[config.mk]
export PLATFORM = asap7
export DESIGN_NAME = byte_packer
export DESIGN_NICKNAME = d
export VERILOG_FILES = /design/src/rtl/byte_packer.sv
export SDC_FILE = /design/constraint.sdc
export NUM_CORES = 1
export LEC_CHECK = 0
export ABC_CLOCK_PERIOD_IN_PS = 145
export BUFFER_PORTS_ARGS = -buffer_cell BUFx2_ASAP7_75t_R
export CAP_MARGIN = 20
export CORE_MARGIN = 2
export CORE_UTILIZATION = 50
export CORNER = BC
export CTS_CLUSTER_DIAMETER = 10
export DETAILED_ROUTE_END_ITERATION = 6
export PLACE_DENSITY = 0.74
export SYNTH_ARGS = -nofsm -noshare
export SYNTH_HDL_FRONTEND = slang
export SYNTH_SLANG_ARGS = --single-unit
[constraint.sdc]
# times in ps, capacitances in fF
create_clock -name clk_f -period 145 [get_ports clk_f]
set_clock_uncertainty 20 [all_clocks]
set_input_delay 29 -clock clk_f [delete_from_list [all_inputs] [get_ports clk_f]]
set_output_delay 29 -clock clk_f [all_outputs]
set_load 5 [all_outputs]
[src/rtl/byte_packer.sv]
// Packs RATIO input symbols MSB-first into one OUT_W-bit word.
// Define BYTE_PACKER_SINC_EN to enable COM_SYM lock search and loss-of-lock.
module byte_packer #(
    parameter int                IN_W        = 8,
    parameter int                RATIO       = 4,
    parameter logic [IN_W-1:0]   COM_SYM     = IN_W'(8'hBC),
    parameter int                SINC_COUNT  = 4,
    parameter int                LOSS_CYCLES = 8
) (
    input  logic                    clk_f,
    input  logic                    reset,
    input  logic [IN_W-1:0]         data_in,
    input  logic                    valid_in,
    output logic [IN_W*RATIO-1:0]   data_out,
    output logic                    valid_out,
    output logic                    sinc
);

    localparam int OUT_W = IN_W * RATIO;
    localparam int IDX_W = (RATIO > 1) ? $clog2(RATIO) : 1;

    typedef enum logic {
        SEARCH = 1'b0,
        LOCKED = 1'b1
    } state_t;

    state_t               state_q, state_d;
    logic [OUT_W-1:0]     partial_q, partial_d;
    logic [IDX_W-1:0]     idx_q, idx_d;
    logic [OUT_W-1:0]     data_out_q, data_out_d;
    logic                 valid_out_q, valid_out_d;
    logic                 sinc_q, sinc_d;
    logic [OUT_W-1:0]     shifted_word;
    logic                 last_beat;

    // Shifting left keeps the first beat of a word in the MSBs.
    assign shifted_word = {partial_q[OUT_W-IN_W-1:0], data_in};
    assign last_beat    = (idx_q == IDX_W'(RATIO - 1));

`ifdef BYTE_PACKER_SINC_EN
    localparam int          SYNC_W   = $clog2(SINC_COUNT) + 1;
    localparam int          INV_W    = $clog2(LOSS_CYCLES) + 1;
    localparam logic [SYNC_W-1:0] SYNC_MAX = '1;
    localparam logic [INV_W-1:0]  INV_MAX  = '1;
    localparam state_t      RESET_STATE = SEARCH;

    logic [SYNC_W-1:0]    sync_cnt_q, sync_cnt_d;
    logic [INV_W-1:0]     inv_cnt_q, inv_cnt_d;

    always_comb begin
        state_d     = state_q;
        partial_d   = partial_q;
        idx_d       = idx_q;
        data_out_d  = data_out_q;
        valid_out_d = 1'b0;
        sinc_d      = sinc_q;
        sync_cnt_d  = sync_cnt_q;
        inv_cnt_d   = inv_cnt_q;

        case (state_q)
            SEARCH: begin
                sinc_d = 1'b0;
                if (valid_in) begin
                    if (data_in == COM_SYM) begin
                        sync_cnt_d = (sync_cnt_q == SYNC_MAX) ? sync_cnt_q
                                                              : sync_cnt_q + 1'b1;
                        if (sync_cnt_d >= SYNC_W'(SINC_COUNT)) begin
                            state_d   = LOCKED;
                            sinc_d    = 1'b1;
                            idx_d     = '0;
                            partial_d = '0;
                            inv_cnt_d = '0;
                        end
                    end else begin
                        sync_cnt_d = '0;
                    end
                end
            end
            default: begin
                sinc_d = 1'b1;
                if (valid_in) begin
                    inv_cnt_d = '0;
                    if (last_beat) begin
                        data_out_d  = shifted_word;
                        valid_out_d = 1'b1;
                        partial_d   = '0;
                        idx_d       = '0;
                    end else begin
                        partial_d = shifted_word;
                        idx_d     = idx_q + 1'b1;
                    end
                end else begin
                    inv_cnt_d = (inv_cnt_q == INV_MAX) ? inv_cnt_q
                                                       : inv_cnt_q + 1'b1;
                    // Too long without data: drop lock and the partial word.
                    if (inv_cnt_d >= INV_W'(LOSS_CYCLES)) begin
                        state_d    = SEARCH;
                        sinc_d     = 1'b0;
                        partial_d  = '0;
                        idx_d      = '0;
                        sync_cnt_d = '0;
                        inv_cnt_d  = '0;
                    end
                end
            end
        endcase
    end

    always_ff @(posedge clk_f) begin
        if (reset) begin
            sync_cnt_q <= '0;
            inv_cnt_q  <= '0;
        end else begin
            sync_cnt_q <= sync_cnt_d;
            inv_cnt_q  <= inv_cnt_d;
        end
    end
`else
    localparam state_t RESET_STATE = LOCKED;

    logic unused_cfg;
    assign unused_cfg = ^{COM_SYM, SINC_COUNT[0], LOSS_CYCLES[0]};

    always_comb begin
        state_d     = state_q;
        partial_d   = partial_q;
        idx_d       = idx_q;
        data_out_d  = data_out_q;
        valid_out_d = 1'b0;
        sinc_d      = 1'b1;

        if (valid_in) begin
            if (last_beat) begin
                data_out_d  = shifted_word;
                valid_out_d = 1'b1;
                partial_d   = '0;
                idx_d       = '0;
            end else begin
                partial_d = shifted_word;
                idx_d     = idx_q + 1'b1;
            end
        end
    end
`endif

    always_ff @(posedge clk_f) begin
        if (reset) begin
            state_q     <= RESET_STATE;
            partial_q   <= '0;
            idx_q       <= '0;
            data_out_q  <= '0;
            valid_out_q <= 1'b0;
            sinc_q      <= 1'b0;
        end else begin
            state_q     <= state_d;
            partial_q   <= partial_d;
            idx_q       <= idx_d;
            data_out_q  <= data_out_d;
            valid_out_q <= valid_out_d;
            sinc_q      <= sinc_d;
        end
    end

    assign data_out  = data_out_q;
    assign valid_out = valid_out_q;
    assign sinc      = sinc_q;

endmodule
=== After elaboration in Yosys (flattened, before gate mapping) ===
Index checks and enable logic that the tools add are counted.

* Add/sub/neg operators: 1
* Reduce and logical (&&, ||, !) cells: 2
* Equality and inequality tests: 1
* Multiplexer cells: 4
* Bitwise logic cells: 1

{| class="wikitable"
|+ Operators with widths
! operator !! count
|-
| $mux W24 || 1
|-
| $add A2 B1 Y2 const B || 1
|-
| $eq A2 B2 Y1 const B || 1
|-
| $mux W1 || 2
|-
| $mux W2 || 1
|-
| $reduce_and A2 Y1 || 1
|-
| $reduce_or A2 Y1 || 1
|-
| $not A1 Y1 || 1
|}

* Flip-flop bits (word level): 60
* Input port bits: 11
* Logic and storage cells: 14
* Output and inout bits: 34

=== Logic depth before layout (Yosys ltp) ===
Gate-level depths: netlist of run 1.

* Depth after elaboration: 2
* Depth in mapped cells: 5
* Gate-level depth less buffers: 3

=== Worst setup path after synthesis of run 1 ===
OpenSTA, ideal clock, no wires.

* Path kind: flip-flop to flip-flop
* Start: reg idx_q[0]
* End: reg partial_q[15]
* Stages on the path, launching flop included: 5
* Arrival: 129.5 ps
* Data required time: 110.6 ps
* Setup time: 14.4 ps
* Path slack: -18.9 ps
* Path buffers: 1
* Period minus slack after synthesis: 163.9 ps
* Path through: DFFHQNx1 -> NOR2x1 -> BUFx2 -> OR3x1 -> AOI21x1

* Longest elaborated chain between the ends: 2

{| class="wikitable"
|+ RTL lines
! item !! RTL line !! text
|-
| start: declaration || 29 || <nowiki>logic [IDX_W-1:0] idx_q, idx_d;</nowiki>
|-
| start signal: assignment || 157 || <nowiki>idx_q <= idx_d;</nowiki>
|-
| $eq A2 B2 Y1 || 38 || <nowiki>assign last_beat = (idx_q == IDX_W'(RATIO - 1));</nowiki>
|-
| $mux W24 || 133 || <nowiki>if (last_beat) begin</nowiki>
|-
| end signal: assignment || 156 || <nowiki>partial_q <= partial_d;</nowiki>
|-
| end: declaration || 28 || <nowiki>logic [OUT_W-1:0] partial_q, partial_d;</nowiki>
|}

No other way between the ends.
A chain may end at the register's enable or synchronous reset.

=== Worst setup path in the final report of run 1 ===
* Start: reg data_out_q[11], in the netlist data_out[11]
* End: out data_out[11]

{| class="wikitable"
|+ RTL lines
! item !! RTL line !! text
|-
| start: declaration || 30 || <nowiki>logic [OUT_W-1:0] data_out_q, data_out_d;</nowiki>
|-
| start signal: assignment || 158 || <nowiki>data_out_q <= data_out_d;</nowiki>
|-
| end: declaration || 14 || <nowiki>output logic [IN_W*RATIO-1:0] data_out,</nowiki>
|}

No word-level cell between the ends.

==> results of run 1 <==
final cells by class:
class	count	area, um^2
clock buffers	15	1.87
clock inverters	1	0.0729
fillers	353	20.7
inverters	38	1.82
multi-input cells	146	17.1
flip-flops and latches	60	17.5
well taps	62	1.81
repair buffers	126	11.9
per-layer routing:
| metal | track usage, % | share of wire, % | vias up |
|---|---|---|---|
| M5 | 2.23 | 3.3 | 0 |
| M6 | 0 | 0 | 0 |
| M1 | - | - | 1142 |
| M7 | 0 | 0 | - |
| M3 | 12.2 | 48 | 154 |
| M2 | 13.5 | 40 | 1562 |
| M4 | 2.44 | 9.0 | 37 |
kinds of logic (layout without fill, tap and decap cells):
logic type	count (synthesis)	after routing	share of synthesized area, %
AO/OA/AOI/OAI	57	57	22.4
XOR/XNOR	1	1	0.417
buffers and inverters	62	180	11.0
flip-flops	60	60	45.5
AND/OR/NAND/NOR	87	88	20.7
synth_stat cells:
master,n
OR2x2,17
DFFHQNx1,60
NOR2x1,18
INVx1,35
INVx2,1
XNOR2x2,1
AOI211x1,24
INVx3,2
AO21x1,1
AOI21x1,16
OA21x2,8
BUFx12f,3
OR3x1,17
AND2x2,2
AOI221x1,8
AND4x1,24
AND3x1,9
BUFx3,3
BUFx2,16
BUFx6f,2
power by group:
part	switching [mW]	internal (mW)
sequential	0.0136	0.644
combinational	0.106	0.0968
clock	0.235	0.311
total	0.355	1.05
worst max-delay path, delay by kind of cell (launching register included):
kind / cells / cell delay [ps]
buf+inv: 2 / 26
flops: 1 / 42
how the worst max path moves through the flow:
stage,start,endpoint,slack [ps],depth (start not counted)
4_1_cts,data_out[31],data_out[31],-20,2
3_3_place_gp,idx_q[0],partial_q[6],-5,4
2_1_floorplan,idx_q[1],data_out[23],-11,5
6_report,data_out[11],data_out[11],-18,2
3_5_place_dp,idx_q[0],partial_q[0],-7,4
5_1_grt,data_out[31],data_out[31],-26,2
registers in the layout (all words and copies together) (netlist names):
name	flops
sinc	1
data_out	32
idx_q	2
partial_q	24
valid_out	1
stage by stage:
step,power (mW),area (um^2),instances,hold slack (ps)
final,1.41,52.1,448,1.02
after global routing,1.44,52.1,448,0.0608
after CTS,1.40,50.9,438,0.142
after detailed placement,0.834,43.0,365,20.1
after global placement,0.832,43.0,365,20.2
after floorplan,0.805,39.0,267,15.2
repair_timing:
item                                    4_1_cts  5_1_grt
endpoints found under the setup margin       91       93
resized for setup                            53        7
cloned                                        6        1
pin swaps                                    16       17
hold endpoints to repair                     58        1
setup buffers                                31        8
hold buffers                                 20        1
==> flow_metrics.tcl, run 1 <==
set metrics [dict create \
    status "finished with violations" \
    violations "setup timing" \
    synth_top_area_share_pct 45.5 \
    clock-sinks 60 \
    critPathArrivalTime_ps 114 \
    drv_slew 0 \
    reg2reg_slack_ps -13 \
    fin_util_pct 71.6 \
    yosysUniqueCellTypes 20 \
    startpoint_type "flip-flop" \
    hold_viol 0 \
    gp_congestion 0.550 \
    setup_violations 89 \
    worstPathMaxFanout 2 \
    min_to "partial_q[0]" \
    rsz0062_at_grt "true" \
    min_from "data_in[0]" \
    die_h_um 12.8 \
    worst_slack_ps -18.3 \
    crit_type "flip-flop to output pin" \
    worstHoldPathCells 4 \
    fp.dieW_um 12.8 \
    num_rows 31 \
    ys_seq_elements 60 \
    cts_max_path_buffers 2 \
    mostFrequentLayoutCells "76 x BUFx3, 59 x DFFHQNx1, 42 x BUFx2" \
    slew_headroom_pct 75.9 \
    crit_slowest_cell "DFFHQNx1" \
    crit_chain "INVx1 -> BUFx3" \
    cap_violations 0 \
    end_kind "output pin" \
    hold_path_class "primary input to flip-flop" \
    cpPeakStageDelay_ps 42 \
    power_density_mw_per_mm2 27000 \
    dieArea_um2 163 \
    min_period_ps 163 \
    drcViolationCount 0 \
    cts_tree "done" \
    grtUsageTotal_pct 6.22 \
    wl_m2_um 327 \
    drt_iter0_drc 86 \
    start_util_pct 52.9 \
    yosysSeqAreaShare_pct 45.5 \
    drive_gt1_share_pct 46.1 \
    finalCritPeriodShare_pct 113 \
    clockRootBuffer "BUFx2" \
    coreArea_um2 72.8 \
    r2r_cells 5 \
    area_growth_pct 35.4 \
    synth_area_um2 38.5 \
    antenna_cells 0 \
    ir_drop_mv 7.89 \
    r2r_start "idx_q[0]" \
    syn_avg_cell_area_um2 0.144 \
    yosysWarnings 1 \
    ant_nets 0 \
    critPathRequiredTime_ps 96 \
    vias 2895 \
    route.m3.wl_um 390 \
    drt-vias-per-instance 6.46 \
    wl_m4_um 74 \
    tightestPinTransition_ps 77.1 \
    io-pin-count 45 \
    syn-num-nets 278 \
    ys_top_cells_by_area "DFFHQNx1 45%, AOI211x1 11%, AND4x1 6.4%" \
    finalNetCount 392 \
    pre_cts_ws_ps -6.52 \
    grt_pass1_wl_um 1330 \
    layout_commonest_cell "BUFx3" \
    totalWireLength_um 820 \
    synth_largest_area_cell "DFFHQNx1" \
    dr.pass1.iters 2 \
    tns_ps -976 \
    timing.fmax_ghz 6.12 \
    grt_max_degree 31 \
    clock_latency_ps 46 \
    path_clk_slew_ps 23 \
    syn_inst 267 \
    h-tree-depth 3 \
    wl_per_cell_um 1.83 \
    io_buffers 44 \
    overflow 0 \
    hpwl_um 492 \
    leakage_nw 36.6 \
    r2r_end "valid_out" \
    grt_pass1_vias 2713 \
    cts_made_buffers 9 \
]
Power figures use the tool's default switching activity.
==> run 2: changes to the inputs <==
--- a/config.mk
+++ b/config.mk
@@ -13,6 +13,7 @@
 export CORNER = BC
 export CTS_CLUSTER_DIAMETER = 10
 export DETAILED_ROUTE_END_ITERATION = 6
+export MAX_ROUTING_LAYER = M5
 export PLACE_DENSITY = 0.74
 export SYNTH_ARGS = -nofsm -noshare
 export SYNTH_HDL_FRONTEND = slang
==> run 2 against run 1 <==
The flow still finishes with violations (setup timing). Combinational power about the same. Via count fell by 2.2%. Worst setup slack better by 0.24 ps. Sequential share of layout area increased by 0.30 points. Clock power shrank 21%. Non-clock buffer count is 1 higher. First-iteration DRC count is 13% higher. Cell count increased by 0.45%. Global-route usage rose by 1.7 points. Wire length unchanged. Highest routed layer unchanged.
==> flow_metrics.tcl, run 2 (synthesized netlist as in run 1, its figures left out) <==
set metrics [dict create \
    hold_viol 0 \
    worstPathMaxFanout 2 \
    end_kind "output pin" \
    critPathArrivalTime_ps 114 \
    largest_reg_flops 32 \
    dieArea_um2 163 \
    worst_slack_ps -18.1 \
    totalWireLength_um 820 \
    timing.fmax_ghz 6.13 \
    vias 2832 \
    startpoint_type "flip-flop" \
    hold_path_class "primary input to flip-flop" \
    wl_per_cell_um 1.82 \
    finalCritPeriodShare_pct 112 \
    mostFrequentLayoutCells "79 x BUFx3, 59 x DFFHQNx1, 42 x BUFx2" \
    path_clk_slew_ps 24 \
    cap_violations 0 \
    drcViolationCount 0 \
    clock-sinks 60 \
    tightestPinTransition_ps 69.6 \
    start_util_pct 52.9 \
    io-pin-count 45 \
    setup.worst_path.start "data_out[3]" \
    antenna_cells 0 \
    cts_max_path_buffers 2 \
    route.m3.wl_um 381 \
    ir_drop_mv 6.01 \
    hpwl_um 494 \
    violations "setup timing" \
    p_total_mw 1.29 \
    rsz0062_at_grt "true" \
    fin_util_pct 70.9 \
    grtUsageTotal_pct 7.92 \
    num_rows 31 \
    cts_tree "done" \
    drive_gt1_share_pct 46.4 \
    grt_pass1_vias 2696 \
    leakage_nw 36.0 \
    min_period_ps 163 \
    whs_ps 2.54 \
    finalNetCount 394 \
    slew_headroom_pct 78.3 \
    drt-vias-per-instance 6.29 \
    overflow 0 \
    clock_latency_ps 45 \
    layout_commonest_cell "BUFx3" \
    r2r_cells 5 \
    grt_max_degree 31 \
    grt_pass1_wl_um 1290 \
    r2r_start "idx_q[0]" \
    dr.pass1.iters 3 \
    wl_m4_um 67 \
    coreArea_um2 72.8 \
    area_growth_pct 34.2 \
    status "finished with violations" \
    setup_violations 90 \
    drv_slew 0 \
    cp-endpoint "data_out[3]" \
    io_buffers 44 \
    drt_iter0_drc 97 \
    r2r_end "partial_q[1]" \
    clockRootBuffer "BUFx2" \
    tns_ps -938 \
    power_density_mw_per_mm2 25100 \
    reg2reg_slack_ps -12 \
    min_from "data_in[7]" \
    fp.dieW_um 12.8 \
    crit_type "flip-flop to output pin" \
    cts_made_buffers 9 \
    critPathRequiredTime_ps 96 \
    ant_nets 0 \
    wl_m2_um 334 \
    gp_congestion 0.615 \
    die_h_um 12.8 \
    h-tree-depth 3 \
]
[run 2: stage by stage]
stage | setup WS (ps) | cell area [um^2] | instances
5_1_grt | -25.3 | 51.6 | 450
6_report | -18.1 | 51.6 | 450
4_1_cts | -19.9 | 50.4 | 437
2_1_floorplan | -10.5 | 39.0 | 267
3_3_place_gp | -4.79 | 43.0 | 365
3_5_place_dp | -7.08 | 43.0 | 365
[run 2: worst max-delay path, stage by stage, from the launching register on]
cell and delay [ps]:
DFFHQNx1 42, INVx1 9, BUFx3 17
[run 2: routing by layer]
layer	GRT usage [%]	vias to the layer above	part of all wire, %
M5	2.65	0	4.5
M3	11.3	121	46
M1	-	1146	-
M6	-	0	0
M2	13.5	1531	41
M4	2.41	34	8.2
M7	-	-	0
[run 2: what timing repair did]
action | CTS | global route
hold buffers | 18 | 3
pin swaps | 24 | 20
cloned | 6 | 1
gates resized for setup | 57 | 6
setup buffers | 32 | 9
setup endpoints to repair | 91 | 93
hold endpoints to repair | 43 | 3
[run 2: layout make-up]
class	count	area (um^2)
clock buffers	13	1.27
clock inverters	3	0.219
fillers	354	21.1
inverters	38	1.85
multi-input cells	146	17.1
flip-flops and latches	60	17.5
well taps	62	1.81
repair buffers	127	11.8
repair inverters	1	0.117
[run 2: worst min-delay path by stage]
stage                     slack (ps)  cells after the start            to
after floorplan                   15                      2   data_out[0]
after global placement            20                      1  data_out[15]
after detailed placement          20                      1   data_out[9]
after CTS                        0.6                      4  partial_q[3]
after global routing             0.3                      4  partial_q[7]
final                              3                      4  partial_q[7]
[run 2: where the power goes]
part           internal, mW  switching, mW
clock                 0.203          0.231
sequential            0.644         0.0135
combinational        0.0958          0.107
total                 0.943          0.351
==> run 3: changes to the inputs <==
--- a/config.mk
+++ b/config.mk
@@ -14,7 +14,7 @@
 export CTS_CLUSTER_DIAMETER = 10
 export DETAILED_ROUTE_END_ITERATION = 6
 export MAX_ROUTING_LAYER = M5
-export PLACE_DENSITY = 0.74
+export PLACE_DENSITY_LB_ADDON = 0.05
 export SYNTH_ARGS = -nofsm -noshare
 export SYNTH_HDL_FRONTEND = slang
 export SYNTH_SLANG_ARGS = --single-unit
==> run 3 against run 2 <==
Clock power up 4.8%. Hold slack worse by 0.86 ps. Non-clock buffer count unchanged. First-iteration DRC count decreased by 23%. Power increased by 1.3%. Register-to-register slack worse by 6 ps. Sequential power about the same. Global-route usage rose by 0.27 points. Clock-buffer cell count increased by 3. Utilization grew 0.46 points. The run still ends with setup timing unresolved. Largest power group unchanged. Sequential cell count did not move. Fmax about the same.
==> flow_metrics.tcl, run 3 (synthesized netlist as in run 1, its figures left out) <==
set metrics [dict create \
    io_buffers 44 \
    path_clk_slew_ps 22 \
    grtUsageTotal_pct 8.19 \
    cap_violations 0 \
    tightestPinTransition_ps 70.3 \
    register_area_um2 17.5 \
    drt-vias-per-instance 6.26 \
    drive_gt1_share_pct 46.4 \
    h-tree-depth 3 \
    drcViolationCount 0 \
    coreArea_um2 72.8 \
    critPathRequiredTime_ps 96 \
    path_buf_inv 2 \
    grt_pass1_wl_um 1320 \
    drt_iter0_drc 75 \
    r2r_end "data_out[0]" \
    critPathArrivalTime_ps 114 \
    rsz0062_at_grt "true" \
    crit_slowest_cell "DFFHQNx1" \
    cp-endpoint "data_out[26]" \
    status "finished with violations" \
    ant_nets 0 \
    nFillCells 384 \
    pwr-share-comb_pct 15.0 \
    clockRootBuffer "BUFx2" \
    largest_reg_flops 32 \
    overflow 0 \
    ir_drop_mv 6.80 \
    p_sw_share_pct 26.1 \
    timing.fmax_ghz 6.13 \
    fin_area_um2 52.0 \
    clock_latency_ps 44 \
    place_area_um2 42.9 \
    worst_slack_ps -18.2 \
    power_frac_clock_pct 34.7 \
    hold_viol 0 \
    startpoint_type "flip-flop" \
    gp_congestion 0.600 \
    cts_max_path_buffers 2 \
    placed_cells 363 \
    vias 2815 \
    area_growth_pct 35.1 \
    layout_commonest_cell "BUFx3" \
    crit_chain "INVx1 -> BUFx3" \
    power_density_mw_per_mm2 25200 \
    p_int_uw 969 \
    grt_max_degree 31 \
    r2r_cells 4 \
    clock-sinks 60 \
    start_util_pct 52.9 \
    wl_m4_um 72 \
    reg2reg_slack_ps -18 \
    cpPeakStageDelay_ps 42 \
    slew_headroom_pct 78.0 \
    wl_per_cell_um 1.88 \
    finalNetCount 394 \
    end_kind "output pin" \
    hpwl_um 495 \
    grt_pass1_vias 2659 \
    tns_ps -1013 \
    seqPwrFrac_pct 50.3 \
    leakage_nw 37.0 \
    cp_top_family "flip-flops" \
    io-pin-count 45 \
    dr.pass1.iters 4 \
    hold_path_class "primary input to flip-flop" \
    crit_type "flip-flop to output pin" \
    switching_power_uw 342 \
    num_rows 31 \
    antenna_cells 0 \
    r2r_start "idx_q[0]" \
    cp.depth 2 \
    mostFrequentLayoutCells "78 x BUFx3, 59 x DFFHQNx1, 43 x BUFx2" \
    setup_violations 92 \
    dieArea_um2 163 \
    cts_tree "done" \
    drv_slew 0 \
    setup.worst_path.start "data_out[26]" \
    die_h_um 12.8 \
    final_cells 450 \
    wl_m2_um 349 \
    min_period_ps 163 \
    route.m3.wl_um 399 \
    cts_made_buffers 9 \
    violations "setup timing" \
    multi_input_area_um2 17.1 \
    finalCritPeriodShare_pct 113 \
    totalWireLength_um 845 \
    fp.dieW_um 12.8 \
    worstPathMaxFanout 2 \
]
## run 3: area by class of cell
cell class / count / area share (%)
inverters: 38 / 3.54
repair inverters: 1 / 0.168
flip-flops and latches: 60 / 33.7
well taps: 62 / 3.48
clock buffers: 16 / 3.03
multi-input cells: 146 / 33.0
repair buffers: 127 / 23.1
## run 3: stage by stage
step | utilization [%] | power (mW) | setup WS (ps) | hold slack [ps]
global route | 71.4 | 1.34 | -23.7 | -0.162
finish | 71.4 | 1.31 | -18.2 | 1.68
CTS | 69.5 | 1.31 | -18.4 | 0.268
detailed placement | 59.0 | 0.834 | -9.54 | 20.1
floorplan | - | 0.805 | -10.5 | 15.2
global placement | 59.0 | 0.834 | -9.19 | 20.2
## run 3: how the worst min path moves through the flow
stage                       startpoint           end  slack [ps]  cells past startpoint
after detailed placement  data_out[29]  data_out[29]          20                      1
after global routing        data_in[7]  partial_q[7]        -0.2                      4
after CTS                   data_in[2]  partial_q[2]         0.3                      4
after floorplan             data_in[0]   data_out[0]          15                      2
after global placement    data_out[17]  data_out[17]          20                      1
final                       data_in[7]  partial_q[7]           2                      4
## run 3: power by group through the flow
stage               Clock, mW  Sequential, mW  Combinational, mW
floorplan                   0           0.683              0.121
global route            0.478           0.660              0.205
detailed placement          0           0.685              0.149
global placement            0           0.685              0.148
CTS                     0.457           0.659              0.190
finish                  0.455           0.659              0.197
## run 3: tightest hold or removal path, stage by stage
cell and delay [ps]:
BUFx2 10, BUFx2 13, AND3x1 11, OA21x2 16
## run 3: per-layer routing
layer	global-route usage, %	vias up	share of wire [%]
M7	-	-	0
M6	-	0	0
M5	2.50	0	2.8
M4	2.51	26	8.5
M3	11.8	117	47
M2	14.0	1526	41
M1	-	1146	-
## run 3: repair_timing
| item | 4_1_cts | 5_1_grt |
|---|---|---|
| endpoints found under the setup margin | 92 | 92 |
| setup buffers | 35 | 11 |
| gates cloned | 7 | 1 |
| hold buffers | 19 | 2 |
| resized for setup | 63 | 7 |
| pin swaps | 19 | 17 |
| endpoints found under the hold margin | 40 | 2 |
